<file path="src/rtl/add_seq_pkg.sv">
// Shared types and constants for the byte-serial add controller.
package add_seq_pkg;

   localparam int unsigned BYTE_W = 8;

   typedef enum logic [1:0] {
      IDLE = 2'd0,
      RUN  = 2'd1,
      DONE = 2'd2
   } state_e;

endpackage

</file>
<file path="src/rtl/ripple_carry_8_bit_adder.sv">
// 8-bit ripple-carry adder used as the shared byte datapath of add_seq_ctrl.
module ripple_carry_8_bit_adder (
   output logic [7:0] S,
   output logic       Cout,
   input  logic [7:0] A,
   input  logic [7:0] B,
   input  logic       Cin
);

   logic c;

   always_comb begin
      S = '0;
      c = Cin;
      for (int unsigned i = 0; i < 8; i++) begin
         S[i] = A[i] ^ B[i] ^ c;
         c    = (A[i] & B[i]) | (c & (A[i] ^ B[i]));
      end
      Cout = c;
   end

endmodule

</file>
<file path="src/rtl/add_seq_ctrl.sv">
// Byte-serial wide adder: one shared 8-bit adder, one byte per clock, LSB first.
// Optional subtract support is enabled by defining ADD_SEQ_SUB_EN.
module add_seq_ctrl
   import add_seq_pkg::*;
#(
   parameter int unsigned NUM_BYTES = 4
) (
   input  logic                  clk,
   input  logic                  rst,
   input  logic                  in_valid,
   output logic                  in_ready,
   input  logic [8*NUM_BYTES-1:0] a,
   input  logic [8*NUM_BYTES-1:0] b,
   input  logic                  cin,
   input  logic                  sub,
   output logic                  out_valid,
   input  logic                  out_ready,
   output logic [8*NUM_BYTES-1:0] sum,
   output logic                  cout
);

   localparam int unsigned W     = BYTE_W * NUM_BYTES;
   localparam int unsigned IDX_W = $clog2(NUM_BYTES);
   localparam logic [IDX_W-1:0] LAST_IDX = IDX_W'(NUM_BYTES - 1);

   state_e           state_q, state_d;
   logic [IDX_W-1:0] idx_q, idx_d;
   logic             carry_q, carry_d;
   logic [W-1:0]     a_q, a_d;
   logic [W-1:0]     b_q, b_d;
   logic [W-1:0]     sum_q, sum_d;
   logic             cout_q, cout_d;

   logic [BYTE_W-1:0] a_byte, b_byte, b_add, adder_s;
   logic              adder_cout;
   logic              cin_eff;

   assign a_byte = a_q[idx_q*BYTE_W +: BYTE_W];
   assign b_byte = b_q[idx_q*BYTE_W +: BYTE_W];

`ifdef ADD_SEQ_SUB_EN
   logic sub_q, sub_d;

   // Subtract is a + ~b + 1; the latched sub overrides cin for the whole op.
   assign cin_eff = sub ? 1'b1 : cin;
   assign b_add   = sub_q ? ~b_byte : b_byte;
   assign sub_d   = (state_q == IDLE && in_valid) ? sub : sub_q;

   always_ff @(posedge clk or posedge rst) begin
      if (rst) sub_q <= 1'b0;
      else     sub_q <= sub_d;
   end
`else
   logic sub_unused;

   assign sub_unused = sub;
   assign cin_eff    = cin;
   assign b_add      = b_byte;
`endif

   ripple_carry_8_bit_adder u_adder (
      .S    (adder_s),
      .Cout (adder_cout),
      .A    (a_byte),
      .B    (b_add),
      .Cin  (carry_q)
   );

   always_comb begin
      state_d = state_q;
      idx_d   = idx_q;
      carry_d = carry_q;
      a_d     = a_q;
      b_d     = b_q;
      sum_d   = sum_q;
      cout_d  = cout_q;
      case (state_q)
         IDLE: begin
            if (in_valid) begin
               a_d     = a;
               b_d     = b;
               idx_d   = '0;
               carry_d = cin_eff;
               state_d = RUN;
            end
         end
         RUN: begin
            sum_d[idx_q*BYTE_W +: BYTE_W] = adder_s;
            carry_d = adder_cout;
            if (idx_q == LAST_IDX) begin
               cout_d  = adder_cout;
               idx_d   = '0;
               state_d = DONE;
            end else begin
               idx_d = idx_q + 1'b1;
            end
         end
         DONE: begin
            if (out_ready) state_d = IDLE;
         end
         default: state_d = IDLE;
      endcase
   end

   always_ff @(posedge clk or posedge rst) begin
      if (rst) begin
         state_q <= IDLE;
         idx_q   <= '0;
         carry_q <= 1'b0;
         a_q     <= '0;
         b_q     <= '0;
         sum_q   <= '0;
         cout_q  <= 1'b0;
      end else begin
         state_q <= state_d;
         idx_q   <= idx_d;
         carry_q <= carry_d;
         a_q     <= a_d;
         b_q     <= b_d;
         sum_q   <= sum_d;
         cout_q  <= cout_d;
      end
   end

   assign in_ready  = (state_q == IDLE);
   assign out_valid = (state_q == DONE);
   assign sum       = sum_q;
   assign cout      = cout_q;

endmodule

</file>
<file path="config.mk">
export PLATFORM = ihp-sg13g2
export DESIGN_NAME = add_seq_ctrl
export DESIGN_NICKNAME = d
export VERILOG_FILES = /design/src/rtl/add_seq_pkg.sv /design/src/rtl/ripple_carry_8_bit_adder.sv /design/src/rtl/add_seq_ctrl.sv
export SDC_FILE = /design/constraint.sdc
export NUM_CORES = 1
export LEC_CHECK = 0
export ABC_CLOCK_PERIOD_IN_PS = 3000
export BUFFER_PORTS_ARGS = -buffer_cell sg13g2_buf_2
export CELL_PAD_IN_SITES_DETAIL_PLACEMENT = 0
export CELL_PAD_IN_SITES_GLOBAL_PLACEMENT = 1
export CORE_MARGIN = 17
export CORE_UTILIZATION = 45
export DETAILED_ROUTE_END_ITERATION = 10
export PLACE_DENSITY_LB_ADDON = 0.1
export RECOVER_POWER = 25
export SYNTH_ARGS = -nofsm -noshare
export SYNTH_HDL_FRONTEND = slang
export SYNTH_HIERARCHICAL = 1
export SYNTH_SLANG_ARGS = --single-unit
</file>
<file path="constraint.sdc">
create_clock -name clk -period 3 [get_ports clk]
set_input_delay 0.3 -clock clk [delete_from_list [all_inputs] [get_ports clk]]
set_output_delay 0.3 -clock clk [all_outputs]
set_load 0.01 [all_outputs]
</file>
==> results by stage, run 1 <==
Clock tree:
- The H-tree was split into 4 levels.
- The maximum number of buffers from clock root to sink is 2.
- TritonCTS built the clock tree.
- The number of setup buffers added after CTS is 0.
- The number of hold buffers added after CTS is 0.
- The cell sitting at the root of the clock tree is a buf_8.
- The latest clock arrival within the worst-skew pair is 0.29 ns.
- Once the clock tree was built, the resizer swapped 0 gates to a different size.
- The clock-pin transition on the worst setup and hold timing paths is 0.03 ns.
- The number of buffers added by the clock tree synthesis step is 17.
- For this design, the sink count on the clock tree is 102.

STA:
- The worst hold margin is 0.194 ns.
- The achievable clock frequency is 467 MHz.
- Setup repair after global routing left no endpoint under its margin.
- Setup violations remaining at the end of the flow were counted as 0.
- The total count of hold-check failures in the final report is 0.
- Clock skew on the completed layout was measured at 0.00269 ns.
- Counting I/O delays and the setup requirement, the final critical path takes 2.14 ns.
- In the finished design, the share of the clock period the worst path needs comes to 71.3%.
- The count of pins over their slew limit was 0.
- Headroom to the max-slew limit came out at 79.2%.
- The max-fanout violation count is 1.
- The setup TNS is 0 ns.
- The slew of the pin with the lowest slew margin is 0.520 ns.

Critical path:
- In this run the worst path has a maximum fanout of 8.
- STA classifies the critical path endpoint as a flop.
- The signal on the critical path passes through buf_2 > mux4_1 > nor3_1 > or4_1 > a22oi_1 > o21ai_1 > xnor2_1 > mux2_1.
- The slowest stage of the critical path is the mux4_1 cell.
- The signal arrival time at the worst endpoint is 2.32 ns.
- The worst setup path is of the reg -> reg kind.
- The data required time at the worst endpoint is 3.17 ns.
- The worst setup path is launched from a flop.
- On the worst path, the slowest cell contributes a delay of 0.37 ns.

Global route:
- In the global route stage, overall resource usage came out at 6.83%.
- Entering global routing, the biggest net connects 17 pins.
- Summed over all layers, the global routing overflow is 0.
- The first global-routing pass estimated 22,900 um of wire.
- The initial antenna violation count was 0.
- The number of global-route vias before repair is 3,257.

Finish:
- The final layout contains 539 nets.
- The fraction of layout instances using a drive strength above 1 is 22.9%.
- The final non-filler cell total is 477.
- The layout overhead on the synthesized area is 18.1%.
- The post-layout utilization of the core is 54.6%.
- The repair_antennas step left the layout with diodes totalling 0.

Floorplanning:
- The x dimension of the die is 173 um.
- Pin placement for this block handled 105 I/O pins.
- For this configuration, the core starts out at a cell density of 46.3%.
- The tap cell count is 0.
- The core outline area is 18,900 um2.
- The floorplan step defined a die boundary enclosing 30,000 um2.
- The standard-cell row count is 36.
- The die height is 173 um.

Placed design:
- The number of instances in the placed design is 450.
- Input and output buffers added on the ports amount to 103.
- Once detailed placement completed, the half-perimeter wirelength came to 11,600 um.
- Routability-driven placement finished with a final weighted congestion of 0.517.

Synthesis:
- The synthesized netlist occupies a cell area of 8730 um2.
- Synthesis handed over a netlist of 328 instances.
- The number of storage elements in the synthesis netlist is 102.
- A synthesized cell averages 26.6 um2.
- The number of nets handed over by synthesis was 398.
- For this run, the number of Yosys warnings is 4.
- The number of different library cells in the post-synthesis netlist is 31.
- Sequential elements use 57.2% of the synthesized area.

Run:
- Across the run, the number of max-cap violations was 0.

Detailed routing:
- Detailed routing placed a total of 82 um of wire on Metal4.
- Dividing the detail-routed wire length by the instance count gives 31.2 um.
- The sum of routed wire segments on Metal2 is 7770 um.
- After detailed routing, the number of vias per cell comes to 6.02.
- The first routing iteration left 120 violations.
- The final routed wirelength across all metal layers is 14,900 um.
- The post-route DRC violation count is 0.
- The detailed router placed 2,870 vias in this run.
- The first detailed-routing pass ran for 4 iterations.
- After detailed routing, the Metal3 layer carries 7030 um of wire.
- The number of nets with antenna violations after detailed routing is 0.

Min path:
- The min-delay analysis places its worst path in the category in -> reg.

Outcome:
- The run finished, with violations left.
- The checks that failed: max-fanout violations.
## routing by layer
metal | share of wire (%) | GRT usage (%) | vias to the layer above
Metal5 | 0 | 0 | -
Metal4 | 0.55 | 0.0150 | 0
Metal3 | 47 | 11.5 | 20
Metal2 | 52 | 16.4 | 1270
Metal1 | - | - | 1580
## cells in the final DEF, fill, tap and decap left out, types with 2 or more instances in the layout
master,Yosys,layout
a21o_1,2,2
a21oi_1,4,4
a22oi_1,4,4
and2_1,2,2
and3_1,5,5
buf_1,1,51
buf_16,2,16
buf_2,0,88
dfrbpq_1,102,102
inv_1,5,15
mux2_1,97,97
mux4_1,16,16
nand2_1,8,8
nand2b_1,4,4
nand3_1,2,2
nand3b_1,2,2
nor2_1,11,11
nor2b_1,6,6
nor3_1,8,8
o21ai_1,10,10
xnor2_1,11,11
xor2_1,4,4
## worst max-delay path, delay by kind of cell, from the launching register on
kind / cells / cell delay (ns)
muxes: 2 / 0.52
and+or+nand+nor: 2 / 0.29
AOI/OAI and AO/OA: 2 / 0.32
xor gates and xnor gates: 1 / 0.22
buffers and inverters: 1 / 0.29
DFF: 1 / 0.36
## final timing paths
path                            cells after the start       to  slack [ns]      from
max in group asynchronous                           5  a_q[29]        1.91       rst
min in group asynchronous                           2  b_q[31]        0.32       rst
worst max register to register                      8   sum[7]        0.86  idx_q[0]
worst max-delay path                                8   sum[7]        0.86  idx_q[0]
worst min register to register                      1  sum[11]        0.31   sum[11]
worst min-delay path                                2  b_q[18]        0.19     b[18]
## synthesized netlist by cell type
| master | number | share of area, % |
|---|---|---|
| a21o_1 | 2 | 0.29 |
| a21oi_1 | 4 | 0.42 |
| a21oi_2 | 1 | 0.17 |
| a221oi_1 | 1 | 0.17 |
| a22oi_1 | 4 | 0.50 |
| and2_1 | 2 | 0.21 |
| and3_1 | 5 | 0.73 |
| buf_1 | 1 | 0.083 |
| buf_16 | 2 | 1.0 |
| buf_4 | 4 | 0.67 |
| buf_8 | 10 | 2.7 |
| dfrbpq_1 | 102 | 57 |
| inv_1 | 5 | 0.31 |
| mux2_1 | 97 | 20 |
| mux4_1 | 16 | 7.0 |
| nand2_1 | 8 | 0.67 |
| nand2_2 | 1 | 0.12 |
| nand2b_1 | 4 | 0.42 |
| nand3_1 | 2 | 0.21 |
| nand3b_1 | 2 | 0.29 |
| nor2_1 | 11 | 0.91 |
| nor2b_1 | 6 | 0.62 |
| nor2b_2 | 1 | 0.15 |
| nor3_1 | 8 | 0.83 |
| nor3_2 | 1 | 0.19 |
| o21ai_1 | 10 | 1.0 |
| or2_1 | 1 | 0.10 |
| or3_1 | 1 | 0.15 |
| or4_1 | 1 | 0.17 |
| xnor2_1 | 11 | 1.8 |
| xor2_1 | 4 | 0.67 |
## cell families (layout without fill, tap and decap cells)
kind of cell           after synthesis  in the layout  share of synthesized area [%]
multiplexers                       113            113                           27.1
AO/OA/AOI/OAI                       22             22                           2.58
flip-flops                         102            102                           57.2
XOR/XNOR                            15             15                           2.49
AND/OR/NAND/NOR                     54             54                           5.76
buffers and inverters               22            171                           4.80
## state kept, by name (all words and copies together) (netlist names)
| name | cells |
|---|---|
| idx_q | 2 |
| sum | 32 |
| cout | 1 |
| a_q | 32 |
| carry_q | 1 |
| b_q | 32 |
| state_q | 2 |
## through the flow
| stage | instance area (um2) | worst slack, ns |
|---|---|---|
| 3_5_place_dp | 9540 | 0.867 |
| 6_report | 10300 | 0.860 |
| 3_3_place_gp | 9540 | 0.903 |
| 2_1_floorplan | 8730 | 0.737 |
| 5_1_grt | 10300 | 0.684 |
| 4_1_cts | 10300 | 0.859 |
## area by class of cell
class / instances / area [um2]
multi-input combinational: 204 / 3310
clock buffer: 17 / 749
inverter: 5 / 27.2
clock inverter: 10 / 54.4
sequential: 102 / 5000
fill: 995 / 8570
timing repair buffer: 139 / 1170
Power of run 1 is left out: the tool's default activity adds up to more than one toggle a clock period on the data nets, which glitch-free logic cannot reach.
==> inputs of run 2 (changes only) <==
- ABC_CLOCK_PERIOD_IN_PS: 3000 -> 2000
- clock period: 3 -> 2 ns (I/O delays scaled with it)
==> results by stage, run 2 (synthesized netlist as in run 1, its figures left out) <==
Clock tree:
- The maximum number of buffers from clock root to sink was 2 (unchanged).
- The clock-pin transition on the worst setup and hold timing paths is 0.03 ns (about the same).
- The number of clock sinks seen by CTS is 102 (unchanged).
- The number of hold buffers added after CTS is 0 (unchanged).
- The number of levels in the clock H-tree is 4 (unchanged).
- The cell at the root of the clock tree is buf_8.
- The number of resized instances in the post-cts repair step was 0 (unchanged).
- TritonCTS built the clock tree.
- The post-CTS setup buffer count is 0 (unchanged).
- The latest clock arrival within the worst-skew pair is 0.29 ns (about the same).
- The number of buffers added by the clock tree synthesis step is 17 (unchanged).

Floorplanning:
- The tap cell count is 0 (unchanged).
- The number of top-level pins is 105 (unchanged).
- The effective utilization at floorplan is 46.3% (unchanged).
- The x dimension of the die is 173 um (unchanged).
- The standard-cell row count is 36 (unchanged).
- The die height came to 173 um (unchanged).
- The full die area came to 30,000 um2 (unchanged).
- The core outline area was 18,900 um2 (unchanged).

STA:
- The clock period minus worst slack came to 1.83 ns (-0.315 ns).
- The slew of the pin with the lowest slew margin came to 0.524 ns (+0.00406 ns).
- The final worst-path setup slack is 0.174 ns (-0.685 ns).
- The setup skew after layout is 0.00437 ns (+0.00168 ns).
- The setup TNS was 0 ns (unchanged).
- The max-fanout violation count came to 1 (unchanged).
- The number of setup violations in the final report is 0 (unchanged).
- The achievable clock frequency is 548 MHz (+17%).
- The remaining max-slew budget at the tightest pin is 79.1% (-0.16 points).
- The total count of hold-check failures in the final report is 0 (unchanged).
- The count of pins over their slew limit is 0 (unchanged).
- Setup repair after global routing left no endpoint under its margin.
- The final clock period utilization by the worst path was 91.3% (+20 points).

Detailed routing:
- The number of search-and-repair iterations in the first detailed-routing pass is 4 (unchanged).
- The total number of vias is 2,886 (+0.56%).
- The wire length per cell after detailed routing is 30.7 um (-1.7%).
- The number of nets with antenna violations after detailed routing was 0 (unchanged).
- The post-route DRC violation count was 0 (unchanged).
- The final routed wirelength across all metal layers came to 14,800 um (-0.30%).
- The iteration-0 DRC count of the detailed router is 100 (-17%).
- The average vias per placed instance came to 5.96 (-0.90%).

Finish:
- The count of antenna diodes in the layout came to 0 (unchanged).
- The fraction of layout instances using a drive strength above 1 is 26.0% (+3.2 points).
- Leaving out fill and tap cells, the most frequent cell in the layout is buf_2.
- The post-layout utilization of the core is 55.2% (+0.54 points).
- The layout filler cell count is 1,001 (+0.60%).
- The library cells used most frequently in the layout, excluding fill and tap cells, are 103 x buf_2, 102 x dfrbpq_1, 97 x mux2_1, 41 x buf_1.
- The final instance area is 10,400 um2 (+0.99%).
- The area growth from synthesis to layout is 19.3%.
- The area of combinational cells with multiple inputs came to 3310 um2 (unchanged).
- The final net count is 546 (+1.3%).
- The register area is 5000 um2 (unchanged).

Critical path:
- The worst setup path is captured at a flop.
- The worst register-to-register path begins at idx_q[1].
- The most critical setup path has its startpoint at idx_q[1].
- The largest fanout of any net on the critical path is 8 (unchanged).
- The signal arrival time at the worst endpoint is 2.00 ns (-0.32 ns).
- The data required time at the worst endpoint came to 2.18 ns (-0.99 ns).
- The startpoint type of the worst setup path is a flop.
- The critical path start-end classification is reg -> reg.

Placed design:
- The number of input and output port buffers inserted was 103 (unchanged).
- The final weighted congestion in routability-driven placement was 0.502 (-2.8%).
- The post-placement setup slack is 0.143 ns (-0.724 ns).
- The placed wire-length estimate after detailed placement came to 11,800 um (+1.6%).
- The standard cell area after detailed placement came to 9610 um2 (+0.78%).

Global route:
- The global-route wire length before repair came to 23,200 um (+1.7%).
- The initial antenna violation count is 0 (unchanged).
- The pin count of the biggest net entering global routing is 17 (unchanged).
- The number of global-route vias before repair came to 3,342 (+2.6%).
- The overall track demand over capacity in global routing was 6.90% (+0.071 points).
- The residual overflow from global routing is 0 (unchanged).

Min path:
- The startpoint of the tightest hold check path is a[2].
- The path category of the worst min-delay check is in -> reg.

Outcome:
- The run finished, with violations left.
- The final reports fail on max-fanout violations.

Run:
- The count of maximum capacitance violations is 0 (unchanged).
==> run 2: changes by cell type in the layout (fill, tap and decap cells not counted), sizes merged <==
cell,before,now
buf,156,163
==> run 2: worst paths after layout <==
path                            to  cells after the start  slack, ns
hold / removal              a_q[2]                      2        0.1
min in group asynchronous  b_q[29]                      2       0.29
setup reg to reg            sum[6]                      9       0.17
hold reg to reg             sum[8]                      1       0.31
max in group asynchronous   a_q[5]                      5       1.09
setup / recovery            sum[6]                      9       0.17
==> run 2: cell type report <==
type                       instances  share of cell area, %
sequential                       102                   48.0
multi-input combinational        204                   31.8
timing repair buffer             146                   12.2
clock buffer                      17                   7.20
clock inverter                    10                  0.523
inverter                           5                  0.261
==> run 2: metal layers <==
layer	part of all wire, %	global-route usage, %	vias to the layer above	routed length, um
Metal1	-	-	1595	-
Metal2	53	16.5	1271	7810
Metal3	47	11.6	20	6940
Metal4	0.65	0	0	97
Metal5	0	0	-	0
==> run 2: critical path, cell delays in order, from the launching register on <==
cell and delay (ns):
dfrbpq_1 0.34, buf_1 0.20, mux4_1 0.21, nor3_1 0.08, or4_1 0.21, a22oi_1 0.16, buf_1 0.14, a21o_1 0.08
and3_1 0.16, mux2_1 0.12
==> run 2: metrics by stage <==
step / hold WS (ns) / cells
floorplan: 0.299 / 328
CTS: 0.0796 / 484
global placement: 0.307 / 457
finish: 0.0966 / 484
detailed placement: 0.309 / 457
global route: 0.0723 / 484
Power of run 2 is left out for the same reason.
==> inputs of run 3 (changes only) <==
- BUFFER_PORTS_ARGS: -buffer_cell sg13g2_buf_2 -> -buffer_cell sg13g2_buf_4
- CAP_MARGIN: not set -> 20
==> results by stage, run 3 (synthesized netlist as in run 1, its figures left out) <==
Finish:
- The count of antenna diodes in the layout is 0 (unchanged).
- The commonest non-fill, non-tap cell in the layout is buf_4.
- The top cell types in the final layout, fill and taps aside, are 103 x buf_4, 102 x dfrbpq_1, 97 x mux2_1, 38 x buf_1.
- The register area came to 5000 um2 (unchanged).
- The area of combinational cells with multiple inputs is 3310 um2 (unchanged).
- The layout overhead on the synthesized area is 25.7%.
- The final instance area is 11,000 um2 (+5.4%).
- The fraction of layout instances using a drive strength above 1 is 26.4% (+0.41 points).
- The final net count was 546 (unchanged).
- The layout filler cell count is 925 (-7.6%).

Critical path:
- The critical path endpoint category is a flop.
- The depth of the most critical reg-to-reg path was 9 (unchanged).
- The largest fanout of any net on the critical path came to 8 (unchanged).
- The critical path start-end classification is reg -> reg.
- The data required time at the worst endpoint was 2.17 ns (about the same).
- STA classifies the critical path startpoint as a flop.
- The signal arrival time at the worst endpoint is 1.99 ns (about the same).
- Among all stages on the critical path, the largest delay is contributed by dfrbpq_1.
- Traced cell by cell, the critical path runs through buf_1 > mux4_1 > nor3_1 > or4_1 > a22oi_1 > buf_1 > a21o_1 > and3_1 > mux2_1.
- The cell that appears most often on the critical path is buf_1.
- The worst stage delay on the critical path was 0.32 ns (-0.02 ns).

Floorplanning:
- The standard-cell row count is 36 (unchanged).
- The number of top-level pins is 105 (unchanged).
- The core outline area came to 18,900 um2 (unchanged).
- The full die area is 30,000 um2 (unchanged).
- The effective utilization at floorplan was 46.3% (unchanged).
- The x dimension of the die is 173 um (unchanged).
- The die height is 173 um (unchanged).
- The tap cell count is 0 (unchanged).

Clock tree:
- Clock tree synthesis selected as its root buffer the cell buf_8.
- The number of clock sinks seen by CTS is 102 (unchanged).
- The post-CTS setup buffer count is 0 (unchanged).
- The number of levels in the clock H-tree came to 4 (unchanged).
- The number of hold buffers added after CTS came to 0 (unchanged).
- The number of buffers added by the clock tree synthesis step is 17 (unchanged).
- The clock-pin transition on the worst setup and hold timing paths is 0.03 ns (about the same).
- The number of resized instances in the post-cts repair step is 0 (unchanged).
- The latest clock arrival within the worst-skew pair was 0.29 ns (about the same).
- The maximum number of buffers from clock root to sink was 2 (unchanged).
- TritonCTS built the clock tree.

Outcome:
- The final reports fail on max-fanout violations.
- The flow ran to the end, but the final reports show violations.

Placed design:
- The post-placement setup slack is 0.175 ns (+0.0323 ns).
- The standard cell area after detailed placement came to 10,200 um2 (+5.9%).
- The placed wire-length estimate after detailed placement is 11,800 um (+0.32%).
- The number of input and output port buffers inserted is 103 (unchanged).
- The final weighted congestion in routability-driven placement is 0.511 (+1.8%).

Global route:
- The global-route wire length before repair is 23,000 um (-1.0%).
- The pin count of the biggest net entering global routing is 17 (unchanged).
- The initial antenna violation count is 0 (unchanged).
- The overall track demand over capacity in global routing is 6.88% (-0.019 points).
- The number of global-route vias before repair came to 3,321 (-0.63%).
- The residual overflow from global routing is 0 (unchanged).

STA:
- The number of setup violations in the final report is 0 (unchanged).
- Setup repair after global routing left no endpoint under its margin.
- The clock period minus worst slack is 1.82 ns (-0.00599 ns).
- The max-fanout violation count was 1 (unchanged).
- The remaining max-slew budget at the tightest pin came to 87.9% (+8.8 points).
- The final worst-path setup slack came to 0.180 ns (+0.00599 ns).
- The slew of the pin with the lowest slew margin came to 0.303 ns (-0.221 ns).
- The final clock period utilization by the worst path is 91.0% (-0.30 points).
- The setup TNS is 0 ns (unchanged).
- The count of pins over their slew limit came to 0 (unchanged).
- The achievable clock frequency is 550 MHz (+0.33%).
- The total count of hold-check failures in the final report is 0 (unchanged).
- The setup skew after layout came to 0.00691 ns (+0.00254 ns).

Detailed routing:
- The number of search-and-repair iterations in the first detailed-routing pass is 4 (unchanged).
- The number of nets with antenna violations after detailed routing was 0 (unchanged).
- The final routed wirelength across all metal layers is 14,900 um (+0.55%).
- The total number of vias is 2,920 (+1.2%).
- The post-route DRC violation count is 0 (unchanged).
- The iteration-0 DRC count of the detailed router is 124 (+24%).
- The wire length per cell after detailed routing is 30.8 um (+0.55%).
- The average vias per placed instance came to 6.03 (+1.2%).

Min path:
- The tightest min-delay check is of the in -> reg type.
- The number of stages on the worst hold path is 2 (unchanged).

Run:
- The count of maximum capacitance violations is 0 (unchanged).
run 3: changes by cell type in the layout (fill, tap and decap cells not counted):
cell           delta
buf_4           +102
buf_1             -3
dlygate4sd2_1     +1
buf_2           -100
run 3: path summary, 6_finish.rpt:
path	from	to	slack [ns]
worst max register to register	idx_q[1]	sum[30]	0.18
max in group asynchronous	rst	b_q[3]	1.02
worst max-delay path	idx_q[1]	sum[30]	0.18
worst min register to register	b_q[0]	b_q[0]	0.31
worst min-delay path	a[2]	a_q[2]	0.1
min in group asynchronous	rst	b_q[5]	0.53
run 3: per-stage QoR:
stage	hold slack (ns)	utilization, %	instances
after floorplan	0.299	-	328
after global placement	0.308	53.9	457
after detailed placement	0.310	53.9	457
after CTS	0.0761	58.2	484
after global routing	0.0606	58.2	484
final	0.0971	58.2	484
run 3: final cells by class:
type / instances / area share, %
Timing Repair Buffer: 146 / 16.7
Inverter: 5 / 0.248
Sequential cell: 102 / 45.5
Clock inverter: 10 / 0.496
Clock buffer: 17 / 6.83
Multi-Input combinational cell: 204 / 30.2
run 3: worst max-delay path, delay by kind of cell, from the launching register on:
kind / cells / cell delay, ns
DFF: 1 / 0.32
buffers and inverters: 2 / 0.30
muxes: 2 / 0.34
AOI/OAI and AO/OA: 2 / 0.25
and+or+nand+nor: 3 / 0.48
run 3: routing by layer:
layer	up-vias	global-route usage, %	routed length, um	share of wire, %
Metal1	1595	-	-	-
Metal2	1295	16.5	7650	51
Metal3	30	11.6	7040	47
Metal4	0	0	235	1.6
Metal5	-	0	0	0
Power of run 3 is left out for the same reason.
